<file path="config.mk">
export PLATFORM = ihp-sg13g2
export DESIGN_NAME = pipe_stall_ctrl
export DESIGN_NICKNAME = d
export VERILOG_FILES = /design/src/rtl/pipe_pkg.sv /design/src/rtl/pipe_stall_ctrl_sat_counter.sv /design/src/rtl/pipe_stall_ctrl.sv
export SDC_FILE = /design/constraint.sdc
export NUM_CORES = 1
export LEC_CHECK = 0
export ABC_AREA = 1
export BUFFER_PORTS_ARGS = -buffer_cell sg13g2_buf_2
export CORE_MARGIN = 25
export CORE_UTILIZATION = 45
export CTS_BUF_LIST = sg13g2_buf_2
export DETAILED_ROUTE_END_ITERATION = 10
export PLACE_DENSITY_LB_ADDON = 0.12
export SETUP_SLACK_MARGIN = 0.4
export SYNTH_ARGS = -nofsm -noshare
export SYNTH_HDL_FRONTEND = slang
export SYNTH_HIERARCHICAL = 1
export SYNTH_SLANG_ARGS = --single-unit
</file>
<file path="constraint.sdc">
create_clock -name clk -period 2.41 [get_ports clk]
set_input_delay 0.482 -clock clk [delete_from_list [all_inputs] [get_ports clk]]
set_output_delay 0.482 -clock clk [all_outputs]
set_load 0.01 [all_outputs]
</file>
<file path="src/rtl/pipe_pkg.sv">
// Shared definitions for the pipeline stall/flush sequencer: controller state
// encodings and the NOP instruction used when a bubble is loaded into a stage register.
package pipe_pkg;

    typedef enum logic [2:0] {
        S_RUN    = 3'd0,
        S_LSTALL = 3'd1,
        S_BFLUSH = 3'd2,
        S_MDWAIT = 3'd3,
        S_DRAIN  = 3'd4,
        S_HALT   = 3'd5
    } state_e;

    // RV32I canonical NOP (addi x0, x0, 0)
    localparam logic [31:0] NOP_INSTR = 32'h0000_0013;

endpackage

</file>
<file path="src/rtl/pipe_stall_ctrl_sat_counter.sv">
// Saturating up-counter with synchronous clear; holds at all-ones.
module sat_counter #(
    parameter int unsigned W = 32
) (
    input  logic         clk,
    input  logic         clr_i,
    input  logic         inc_i,
    output logic [W-1:0] count_o
);

    logic [W-1:0] count_q;
    logic [W-1:0] count_d;

    always_comb begin
        count_d = count_q;
        if (clr_i)
            count_d = '0;
        else if (inc_i && (count_q != '1))
            count_d = count_q + 1'b1;
    end

    always_ff @(posedge clk) begin
        count_q <= count_d;
    end

    assign count_o = count_q;

endmodule

</file>
<file path="src/rtl/pipe_stall_ctrl.sv">
// Central stall/flush sequencer for the 5-stage pipeline: stage enables,
// bubble/squash strobes, halt handling and a saturating stall-cycle counter.
module pipe_stall_ctrl
    import pipe_pkg::*;
#(
    parameter int LOAD_STALL_CYCLES   = 1,
    parameter int BRANCH_FLUSH_CYCLES = 1,
    parameter int MULDIV_TIMEOUT      = 64,
    parameter int DRAIN_CYCLES        = 3,
    parameter int PERF_W              = 32
) (
    input  logic              clk,
    input  logic              rst,
    input  logic              load_hazard,
    input  logic              branch_taken,
    input  logic              muldiv_start,
    input  logic              muldiv_done,
    input  logic              halt_req,
    input  logic              resume,
    output logic              if_en,
    output logic              id_en,
    output logic              ex_en,
    output logic              mem_en,
    output logic              wb_en,
    output logic              ex_bubble,
    output logic              mem_bubble,
    output logic              flush_if,
    output logic              flush_id,
    output logic              halted,
    output logic              md_timeout_err,
    output logic [PERF_W-1:0] stall_cycles
);

    localparam int LW = (LOAD_STALL_CYCLES   > 1) ? $clog2(LOAD_STALL_CYCLES)   : 1;
    localparam int BW = (BRANCH_FLUSH_CYCLES > 1) ? $clog2(BRANCH_FLUSH_CYCLES) : 1;
    localparam int MW = (MULDIV_TIMEOUT      > 1) ? $clog2(MULDIV_TIMEOUT)      : 1;
    localparam int DW = (DRAIN_CYCLES        > 1) ? $clog2(DRAIN_CYCLES)        : 1;

    // Terminal counts; a negative value only arises for a state that is never entered.
    localparam logic [LW-1:0] L_LAST = LW'(LOAD_STALL_CYCLES - 2);
    localparam logic [BW-1:0] B_LAST = BW'(BRANCH_FLUSH_CYCLES - 1);
    localparam logic [MW-1:0] M_LAST = MW'(MULDIV_TIMEOUT - 1);
    localparam logic [DW-1:0] D_LAST = DW'(DRAIN_CYCLES - 1);

    state_e        state_q, state_d;
    logic [LW-1:0] lcnt_q, lcnt_d;
    logic [BW-1:0] bcnt_q, bcnt_d;
    logic [MW-1:0] mcnt_q, mcnt_d;
    logic [DW-1:0] dcnt_q, dcnt_d;
    logic          err_q, err_d;
    logic          md_timeout_hit;

    assign md_timeout_hit = (state_q == S_MDWAIT) && !muldiv_done && (mcnt_q == M_LAST);

    always_ff @(posedge clk) begin
        if (rst) begin
            state_q <= S_RUN;
            lcnt_q  <= '0;
            bcnt_q  <= '0;
            mcnt_q  <= '0;
            dcnt_q  <= '0;
            err_q   <= 1'b0;
        end else begin
            state_q <= state_d;
            lcnt_q  <= lcnt_d;
            bcnt_q  <= bcnt_d;
            mcnt_q  <= mcnt_d;
            dcnt_q  <= dcnt_d;
            err_q   <= err_d;
        end
    end

    always_comb begin
        state_d = state_q;
        // Each counter runs only while its state is occupied and clears otherwise.
        lcnt_d  = (state_q == S_LSTALL) ? lcnt_q + 1'b1 : '0;
        bcnt_d  = (state_q == S_BFLUSH) ? bcnt_q + 1'b1 : '0;
        mcnt_d  = (state_q == S_MDWAIT) ? mcnt_q + 1'b1 : '0;
        dcnt_d  = (state_q == S_DRAIN)  ? dcnt_q + 1'b1 : '0;
        err_d   = err_q | md_timeout_hit;
        case (state_q)
            S_RUN: begin
                if (branch_taken)
                    state_d = (BRANCH_FLUSH_CYCLES > 0) ? S_BFLUSH : S_RUN;
                else if (muldiv_start)
                    state_d = S_MDWAIT;
                else if (load_hazard)
                    state_d = (LOAD_STALL_CYCLES > 1) ? S_LSTALL : S_RUN;
                else if (halt_req)
                    state_d = S_DRAIN;
            end
            S_LSTALL: if (lcnt_q == L_LAST) state_d = S_RUN;
            S_BFLUSH: if (bcnt_q == B_LAST) state_d = S_RUN;
            S_MDWAIT: if (muldiv_done || md_timeout_hit) state_d = S_RUN;
            S_DRAIN:  if (dcnt_q == D_LAST) state_d = S_HALT;
            S_HALT:   if (resume) state_d = S_RUN;
            default:  state_d = S_RUN;
        endcase
    end

    always_comb begin
        if_en      = 1'b1;
        id_en      = 1'b1;
        ex_en      = 1'b1;
        mem_en     = 1'b1;
        wb_en      = 1'b1;
        ex_bubble  = 1'b0;
        mem_bubble = 1'b0;
        flush_if   = 1'b0;
        flush_id   = 1'b0;
        halted     = 1'b0;
        case (state_q)
            S_RUN: begin
                if (branch_taken) begin
                    flush_if = 1'b1;
                    flush_id = 1'b1;
                end else if (muldiv_start) begin
                    // issuing cycle proceeds unstalled
                end else if (load_hazard) begin
                    if_en     = 1'b0;
                    id_en     = 1'b0;
                    ex_bubble = 1'b1;
                end else if (halt_req) begin
                    if_en    = 1'b0;
                    flush_if = 1'b1;
                end
            end
            S_LSTALL: begin
                if_en     = 1'b0;
                id_en     = 1'b0;
                ex_bubble = 1'b1;
            end
            S_BFLUSH: flush_if = 1'b1;
            S_MDWAIT: begin
                if (!muldiv_done) begin
                    if_en      = 1'b0;
                    id_en      = 1'b0;
                    ex_en      = 1'b0;
                    mem_bubble = 1'b1;
                end
            end
            S_DRAIN: begin
                if_en     = 1'b0;
                ex_bubble = 1'b1;
            end
            S_HALT: begin
                if_en  = 1'b0;
                id_en  = 1'b0;
                ex_en  = 1'b0;
                mem_en = 1'b0;
                wb_en  = 1'b0;
                halted = 1'b1;
            end
            default: ;
        endcase
    end

    assign md_timeout_err = err_q;

    sat_counter #(
        .W(PERF_W)
    ) u_stall_cnt (
        .clk    (clk),
        .clr_i  (rst),
        .inc_i  (!if_en && !rst),
        .count_o(stall_cycles)
    );

endmodule

</file>
# Word-level counts from Yosys, hierarchy flattened
# Cells that the tools add are included.
op_classes:
  shift: 0
  mux: 36
  bitwise_logic: 5
  n_eq_ne: 14
  n_div: 0
  add_sub_neg: 5
  n_reduce_logical: 17
  magnitude_cmp: 0
  n_mul: 0
ops:
  columns: ["operator", "n"]
  rows:
  - ["$add 32x1->32 const B", 1]
  - ["$ne 32x32->1 const B", 1]
  - ["$mux 3", 9]
  - ["$mux 1", 21]
  - ["$pmux 3 s6", 1]
  - ["$reduce_or 2->1", 6]
  - ["$add 6x1->6 const B", 1]
  - ["$eq 3x2->1 const B", 2]
  - ["$eq 3x3->1 const B", 2]
  - ["$eq 6x6->1 const B", 1]
  - ["$ne 2x2->1 const B", 3]
  - ["$pmux 1 s2", 3]
  - ["$pmux 1 s3", 2]
  - ["$reduce_and 6->1", 1]
  - ["$ne 5x5->1 const B", 1]
  - ["$logic_and 1x1->1", 4]
  - ["$ne 2x1->1 const B", 2]
  - ["$not 1->1", 4]
  - ["$eq 3x1->1 const B", 1]
  - ["$logic_not 1->1", 3]
  - ["$logic_not 3->1", 1]
  - ["$reduce_or 3->1", 1]
  - ["$add 1x1->1 const B", 2]
  - ["$add 2x1->2 const B", 1]
  - ["other kinds (3)", 3]
word_totals:
  word_cells: 84
  n_memories: 0
  out_inout_bits: 43
  rom_bits: 0
  in_bits: 8
  latchBits: 0
  mem_bits_rw: 0
  reg_bits: 46

# Longest topological paths before layout
# Gate-level depths: netlist (run 1).
logic_depth:
  word_depth: 8
  depth_mapped: 14
  depth_no_buf: 14

# Modules after synthesis
# The synthesis (run 1) kept the hierarchy.
modules_own_cells:
  columns: ["mod", "cells_each", "n_inst", "area_per_inst_um2"]
  rows:
  - ["sat_counter", 222, 1, 3293.1]
  - ["pipe_stall_ctrl", 113, 1, 1538.6]

# Worst setup path before layout (run 1)
# Ideal clock, no wire load.
synth_path:
  kind: "flip-flop to flip-flop"
  start: "register u_stall_cnt.count_q[0], in the netlist u_stall_cnt/count_o[0]"
  end: "register u_stall_cnt.count_q[25], in the netlist u_stall_cnt/count_o[25]"
  slack_ns: 0.522
  t_required_ns: 2.288
  path_stages_with_launch: 15
  arrival_ns: 1.766
  path_cell_list: "dfrbpq_1 > nand3_1 > nor3_2 > nand4_1 > nor3_2 > nand3_1 > nor3_2 > nand3_1 > nor3_2 > nand2_1 > nand2_2 > inv_4 > buf_8 > a21oi_2 > nor2b_1"
synth_via:
  elab_chain_len: 2
synth_rtl:
  columns: ["item", "line_no", "text"]
  rows:
  - ["start: declaration", "pipe_stall_ctrl_sat_counter.sv:11", "logic [W-1:0] count_q;"]
  - ["start signal: assignment", "pipe_stall_ctrl_sat_counter.sv:23", "count_q <= count_d;"]
  - ["parallel branches: the longest is 2 deep, another holds $add 32x1->32", null, null]
# Parallel ways; which one is timed is not known.
# A chain may end at the register's enable or synchronous reset.

# Worst setup path in the final report (run 1)
# Same ends and word-level chain as after synthesis.

==> results of run 1 <==
[worst reg2reg max path: stages (launching register included)]
cell and delay, ns:
dfrbpq_2 0.21, nand3_1 0.13, nor3_2 0.15, nand4_1 0.21, nor3_2 0.15, nand3_1 0.17
nor3_2 0.15, nand3_1 0.11, nor3_2 0.09, nand2_2 0.06, nand2_2 0.08, inv_4 0.07
buf_2 0.11, a21oi_2 0.06, nor2b_2 0.10
[path summary, 6_finish.rpt]
kind	from	to	slack (ns)	cells after the start
worst max-delay path	u_stall_cnt/count_o[0]$_SDFFE_PP0P_	u_stall_cnt/count_o[25]$_SDFFE_PP0P_	0.45	14
worst min-delay path	bcnt_q$_SDFF_PP0_	bcnt_q$_SDFF_PP0_	0.27	1
worst max register to register	u_stall_cnt/count_o[0]$_SDFFE_PP0P_	u_stall_cnt/count_o[25]$_SDFFE_PP0P_	0.45	14
worst min register to register	bcnt_q$_SDFF_PP0_	bcnt_q$_SDFF_PP0_	0.27	1
[cells in the final DEF (no fill, tap or decap), types with 7 or more instances in the layout]
cell | synthesis | layout
o21ai_1 | 24 | 24
tiehi | 2 | 46
nor3_1 | 20 | 17
nand2_2 | 11 | 12
dfrbpq_1 | 46 | 41
nand2_1 | 28 | 27
xnor2_1 | 11 | 11
nand3_1 | 17 | 17
nor2_1 | 40 | 40
a21oi_1 | 33 | 33
nor2_2 | 7 | 7
buf_2 | 1 | 63
buf_1 | 4 | 30
inv_1 | 46 | 48
nor3_2 | 8 | 11
[flip-flops by register name, indices dropped and copies added, names as in the netlist]
signal	cells
md_timeout_err	1
u_stall_cnt/count_o	32
state_q	3
mcnt_q	6
bcnt_q	1
lcnt_q	1
dcnt_q	2
[routing by layer]
layer | global-route usage | vias to the layer above
Metal3 | 0.08060 | 40
Metal1 | - | 1348
Metal4 | 0.001156 | 2
Metal2 | 0.1343 | 1032
Metal5 | 0 | -
[metrics by stage]
step / setup slack, ns / hold slack, ns / area, sq um / cells / utilization
floorplan: 0.5221 / 0.2382 / 5151 / 379 / -
global placement: 0.3559 / 0.2497 / 5590 / 435 / 0.5332
detailed placement: 0.2793 / 0.2512 / 5590 / 435 / 0.5332
CTS: 0.4278 / 0.2733 / 5710 / 447 / 0.5447
global route: 0.2957 / 0.2881 / 6024 / 471 / 0.5746
finish: 0.4512 / 0.2688 / 6024 / 471 / 0.5746
[cells by family (layout without fill, tap and decap cells)]
kind of cell / Yosys count / in the layout / share of synthesized area
and+or+nand+nor: 154 / 154 / 0.2888
other: 2 / 46 / 0.003004
AOI/OAI and AO/OA: 62 / 62 / 0.1217
buffers and inverters: 59 / 151 / 0.08412
DFF: 46 / 46 / 0.4664
xor gates and xnor gates: 12 / 12 / 0.03605
[timing repair]
action / CTS / global route
endpoints found under the setup margin: 14 / 32
gates resized for setup: 5 / 27
setup buffers: 1 / 24
pin swaps: 1 / 12
[cell type report]
type,count,area [sq um]
fill,624,4460
sequential,46,2263
multi-input combinational,228,2190
timing repair buffer,90,861.8
tie,46,333.8
inverter,50,283.0
clock buffer,9,81.65
clock inverter,2,10.89
[report_power, final]
group	switching, mW	total, mW	internal, mW
Combinational	0.463	0.860	0.397
Clock	0.161	0.237	0.0765
Sequential	0.107	1.34	1.23
==> out/qor.csv, run 1 <==
metric,value,unit
total_power,2.435,mW
cts_sinks,46,
critPathBufInv,2,
drc,0,
syn_to_final_growth,24.67,%
globalplace.congestion,0.5184,
ys_top_cells_by_area,"dfrbpq_1 (47%), a21oi_1 (6.2%), nor2_1 (6.0%)",
clock.fmax,510.5,MHz
cpMostUsedCell,nor3_2,
start_util,0.4609,
drtPass1Iterations,5,
peakVddDrop,0.004806,V
crit_arrival,2.10,ns
status,"complete, no violations",
worstSkewPairLatency,0.27,ns
yosys_most_used_dff,dfrbpq_1,
drv_cap,0,
power_density,404.2,nW/um^2
dp_hpwl,7236,microns
metal2_length,5104,microns
drv_slew,0,
synth.avg_cell_area,14.42,sq um
top_layer_used,Metal5,
ant_nets,0,
synth_top_area_cell,dfrbpq_1,
antennaDiodeCount,0,
nWellTaps,0,
ios,51,
path_cells,nand3_1 -> nor3_2 -> nand4_1 -> nor3_2 -> nand3_1 -> nor3_2 -> nand3_1 -> nor3_2 -> nand2_2 -> nand2_2 -> inv_4 -> buf_2 -> a21oi_2 -> nor2b_2,
syn_inst,335,
fin_crit_sh,0.8128,
tns,0,ns
cp_top_family,simple AND/OR/NAND/NOR gates,
die_w,153.6,microns
dr_wl_metal4,205,microns
finalClockSkew,0.01287,ns
synth.yosys.seq_area_share,0.4664,
drv_fanout,0,
htreeDepth,3,
cts_made_buffers,9,
netlist_area,4832,sq um
antenna_found_initial,0,
via_per_inst,5.142,
cp-end-kind,flop,
clockRootBuffer,buf_2,
worstSetupPathType,reg -> reg,
clockBufferDepth,2,
core,10480,sq um
cp_max_fo,7,
ys_warn_count,4,
max_stage_delay,0.21,ns
worst_pin_slew,0.2097,ns
p_leak,299.4,nW
die_h,153.6,microns
routed_wl,9189,microns
dr_wl_metal3,3876,microns
via_count,2422,
grt_max_degree,9,
grt_pass1_vias,2358,
drt-initial-drc-count,115,
yosys.area.top_type_share,0.4664,
clk_pin_slew,0.07,ns
routedWlPerCell,19.51,microns
rows,27,
final_nets,479,
die-area,23600,sq um
hold_violations,0,
rsz0062_at_grt,true,
grt_usage,0.05243,
numPortBuffers,50,
setup_viol,0,
critPathLaunchType,flop,
slew_headroom,0.9164,
ys_top_cells_by_count,"dfrbpq_1 (46), inv_1 (46), nor2_1 (40)",
grt_overflow,0,
layout-drive-gt1-share,0.2484,
ys_ff_latch,46,
synth_cell_types,29,
grt_pass1_wl,14060,microns
cp_slowest_cell,dfrbpq_2,
crit_required,2.55,ns
tritoncts,done,
hp-class,reg -> reg,
cts_hold_buf,0,
min_period,1.959,ns
(Power assumes the default switching activity.)
==> run 2, diff against run 1 <==
==> constraint.sdc (replaced) <==
create_clock -name clk -period 1.9 [get_ports clk]
set_input_delay 0.38 -clock clk [delete_from_list [all_inputs] [get_ports clk]]
set_output_delay 0.38 -clock clk [all_outputs]
set_load 0.01 [all_outputs]
==> run 2 against run 1 <==
Net effect: the run now ends with negative setup slack unresolved; maximum frequency shrank 1.8%; register-to-register slack lost 0.55 ns; utilization grew 7.4 points; critical path type unchanged; critical endpoint is now u_stall_cnt/count_o[9]$_SDFFE_PP0P_.
==> out/qor.csv, run 2 (same netlist as run 1, synthesis figures left out) <==
metric,value,unit,change
final_common_cell,buf_2,,
rows,27,,unchanged
drv_fanout,0,,unchanged
grt_max_degree,9,,unchanged
grt_pass1_wl,15470,microns,+10%
layout_common_cells,"buf_2 (71), buf_1 (68), tiehi (46)",,
htreeDepth,3,,unchanged
power_density,509.4,nW/um^2,+26%
violations,negative setup slack,,
cp_top_family,buffers and inverters,,
path_cells,nand3_1 -> nor3_2 -> buf_1 -> buf_1 -> buf_1 -> buf_2 -> buf_2 -> buf_2 -> buf_2 -> buf_2 -> buf_1 -> buf_1 -> buf_1 -> buf_1 -> buf_2 -> inv_4 -> nor2_2 -> inv_2 -> nor2_2 -> nand3_1 -> xnor2_1 -> a21oi_2,,
fin_ws,-0.09553,ns,-0.5468 ns
fin_crit_sh,1.050,,+0.2375
final_nets,531,,+11%
timing.hold.ws,0.2707,ns,+0.001895 ns
peakVddDrop,0.004283,V,-11%
nWellTaps,0,,unchanged
antennaDiodeCount,0,,unchanged
final_cell_area,6800,sq um,+13%
cts_sinks,46,,unchanged
cts_made_buffers,9,,unchanged
die_h,153.6,microns,unchanged
grt_overflow,0,,unchanged
start_util,0.4609,,unchanged
die_w,153.6,microns,unchanged
critPathBufInv,15,,+13
drtPass1Iterations,4,,-1
die-area,23600,sq um,unchanged
clockRootBuffer,buf_2,,
via_count,2604,,+7.5%
critPathLaunchType,flop,,
min_from,bcnt_q$_SDFF_PP0_,,
globalplace.congestion,0.5230,,+0.89%
antenna_found_initial,0,,unchanged
cpMostUsedCell,buf_1,,
hp-class,reg -> reg,,
drv_slew,0,,unchanged
dp_hpwl,7075,microns,-2.2%
drv_cap,0,,unchanged
multi_input_area,2312,sq um,+5.6%
place_area,5710,sq um,+2.1%
hold_violations,0,,unchanged
numPortBuffers,50,,unchanged
cp-end-kind,flop,,
drt-initial-drc-count,182,,+58%
min_period,1.996,ns,+0.03676 ns
setup_viol,19,,+19
routedWlPerCell,19.19,microns,-1.6%
rsz0062_at_grt,true,,
clk_pin_slew,0.08,ns,about the same
drc,0,,unchanged
p_leak,265.5,nW,-11%
regArea,2266,sq um,+0.16%
crit_required,2.04,ns,-0.51 ns
cp_slowest_cell,dfrbpq_2,,
slew_headroom,0.9109,,-0.005484
worstSetupPathType,reg -> reg,,
clockBufferDepth,2,,unchanged
clock.fmax,501.1,MHz,-1.8%
grt_usage,0.05701,,+0.004579
grt_pass1_vias,2550,,+8.1%
nFillCells,571,,-8.5%
worstSkewPairLatency,0.27,ns,about the same
ant_nets,0,,unchanged
r2r_start,u_stall_cnt/count_o[2]$_SDFFE_PP0P_,,
max_stage_delay,0.20,ns,about the same
ios,51,,unchanged
cp_max_fo,3,,-4
via_per_inst,4.941,,-3.9%
core,10480,sq um,unchanged
routed_wl,10110,microns,+10%
layout-drive-gt1-share,0.3112,,+0.06279
tritoncts,done,,
cp-startpoint,u_stall_cnt/count_o[2]$_SDFFE_PP0P_,,
largest_reg_flops,32,,unchanged
worst_pin_slew,0.2234,ns,+0.01375 ns
status,finished with violations,,
crit_arrival,2.14,ns,+0.04 ns
syn_to_final_growth,40.74,%,
finalClockSkew,0.01178,ns,-0.001092 ns
==> run 2: final cells by class <==
type	instances	share of cell area
multi-input combinational	228	0.3399
sequential	46	0.3332
timing repair buffer	142	0.2156
tie	46	0.04909
inverter	50	0.04322
clock buffer	13	0.01734
clock inverter	2	0.001601
==> run 2: repair_timing <==
action,in CTS,in global routing
pin swaps,14,27
hold buffers,0,0
setup buffers,41,21
endpoints found under the setup margin,33,35
resized for setup,30,50
==> run 2: final timing paths <==
path	end	slack, ns	depth (start not counted)
worst max-delay path	u_stall_cnt/count_o[9]$_SDFFE_PP0P_	-0.1	22
worst min-delay path	bcnt_q$_SDFF_PP0_	0.27	1
worst max register to register	u_stall_cnt/count_o[9]$_SDFFE_PP0P_	-0.1	22
worst min register to register	bcnt_q$_SDFF_PP0_	0.27	1
==> run 2: power by group <==
group | switching (mW) | internal (mW)
registers | 0.107 | 1.56
clock network | 0.222 | 0.137
logic | 0.700 | 0.736
==> run 2: worst register-to-register path, stage by stage, from the launching register on <==
cell and delay, ns:
dfrbpq_2 0.20, nand3_1 0.11, nor3_2 0.11, buf_1 0.09, buf_1 0.06, buf_1 0.07, buf_2 0.08, buf_2 0.07
buf_2 0.07, buf_2 0.06, buf_2 0.07, buf_1 0.07, buf_1 0.07, buf_1 0.06, buf_1 0.07, buf_2 0.09
inv_4 0.03, nor2_2 0.06, inv_2 0.04, nor2_2 0.08, nand3_1 0.11, xnor2_1 0.13, a21oi_2 0.06
==> run 2: metrics by stage <==
stage	total power [mW]	TNS [ns]	setup WS, ns	utilization	cells
5_1_grt	3.672	-5.024	-0.2893	0.6487	527
3_5_place_dp	2.694	-0.8636	-0.1184	0.5447	450
6_report	3.464	-0.7308	-0.09553	0.6487	527
2_1_floorplan	2.364	0	0.05711	-	379
3_3_place_gp	2.675	0	0.01511	0.5440	449
4_1_cts	3.222	0	0.01512	0.6030	506
==> run 2: routing by layer <==
metal	vias up	track usage	routed length [microns]
Metal1	1454	-	-
Metal2	1109	0.1516	5926
Metal4	0	0	183
Metal5	-	0	0
Metal3	41	0.08429	4003
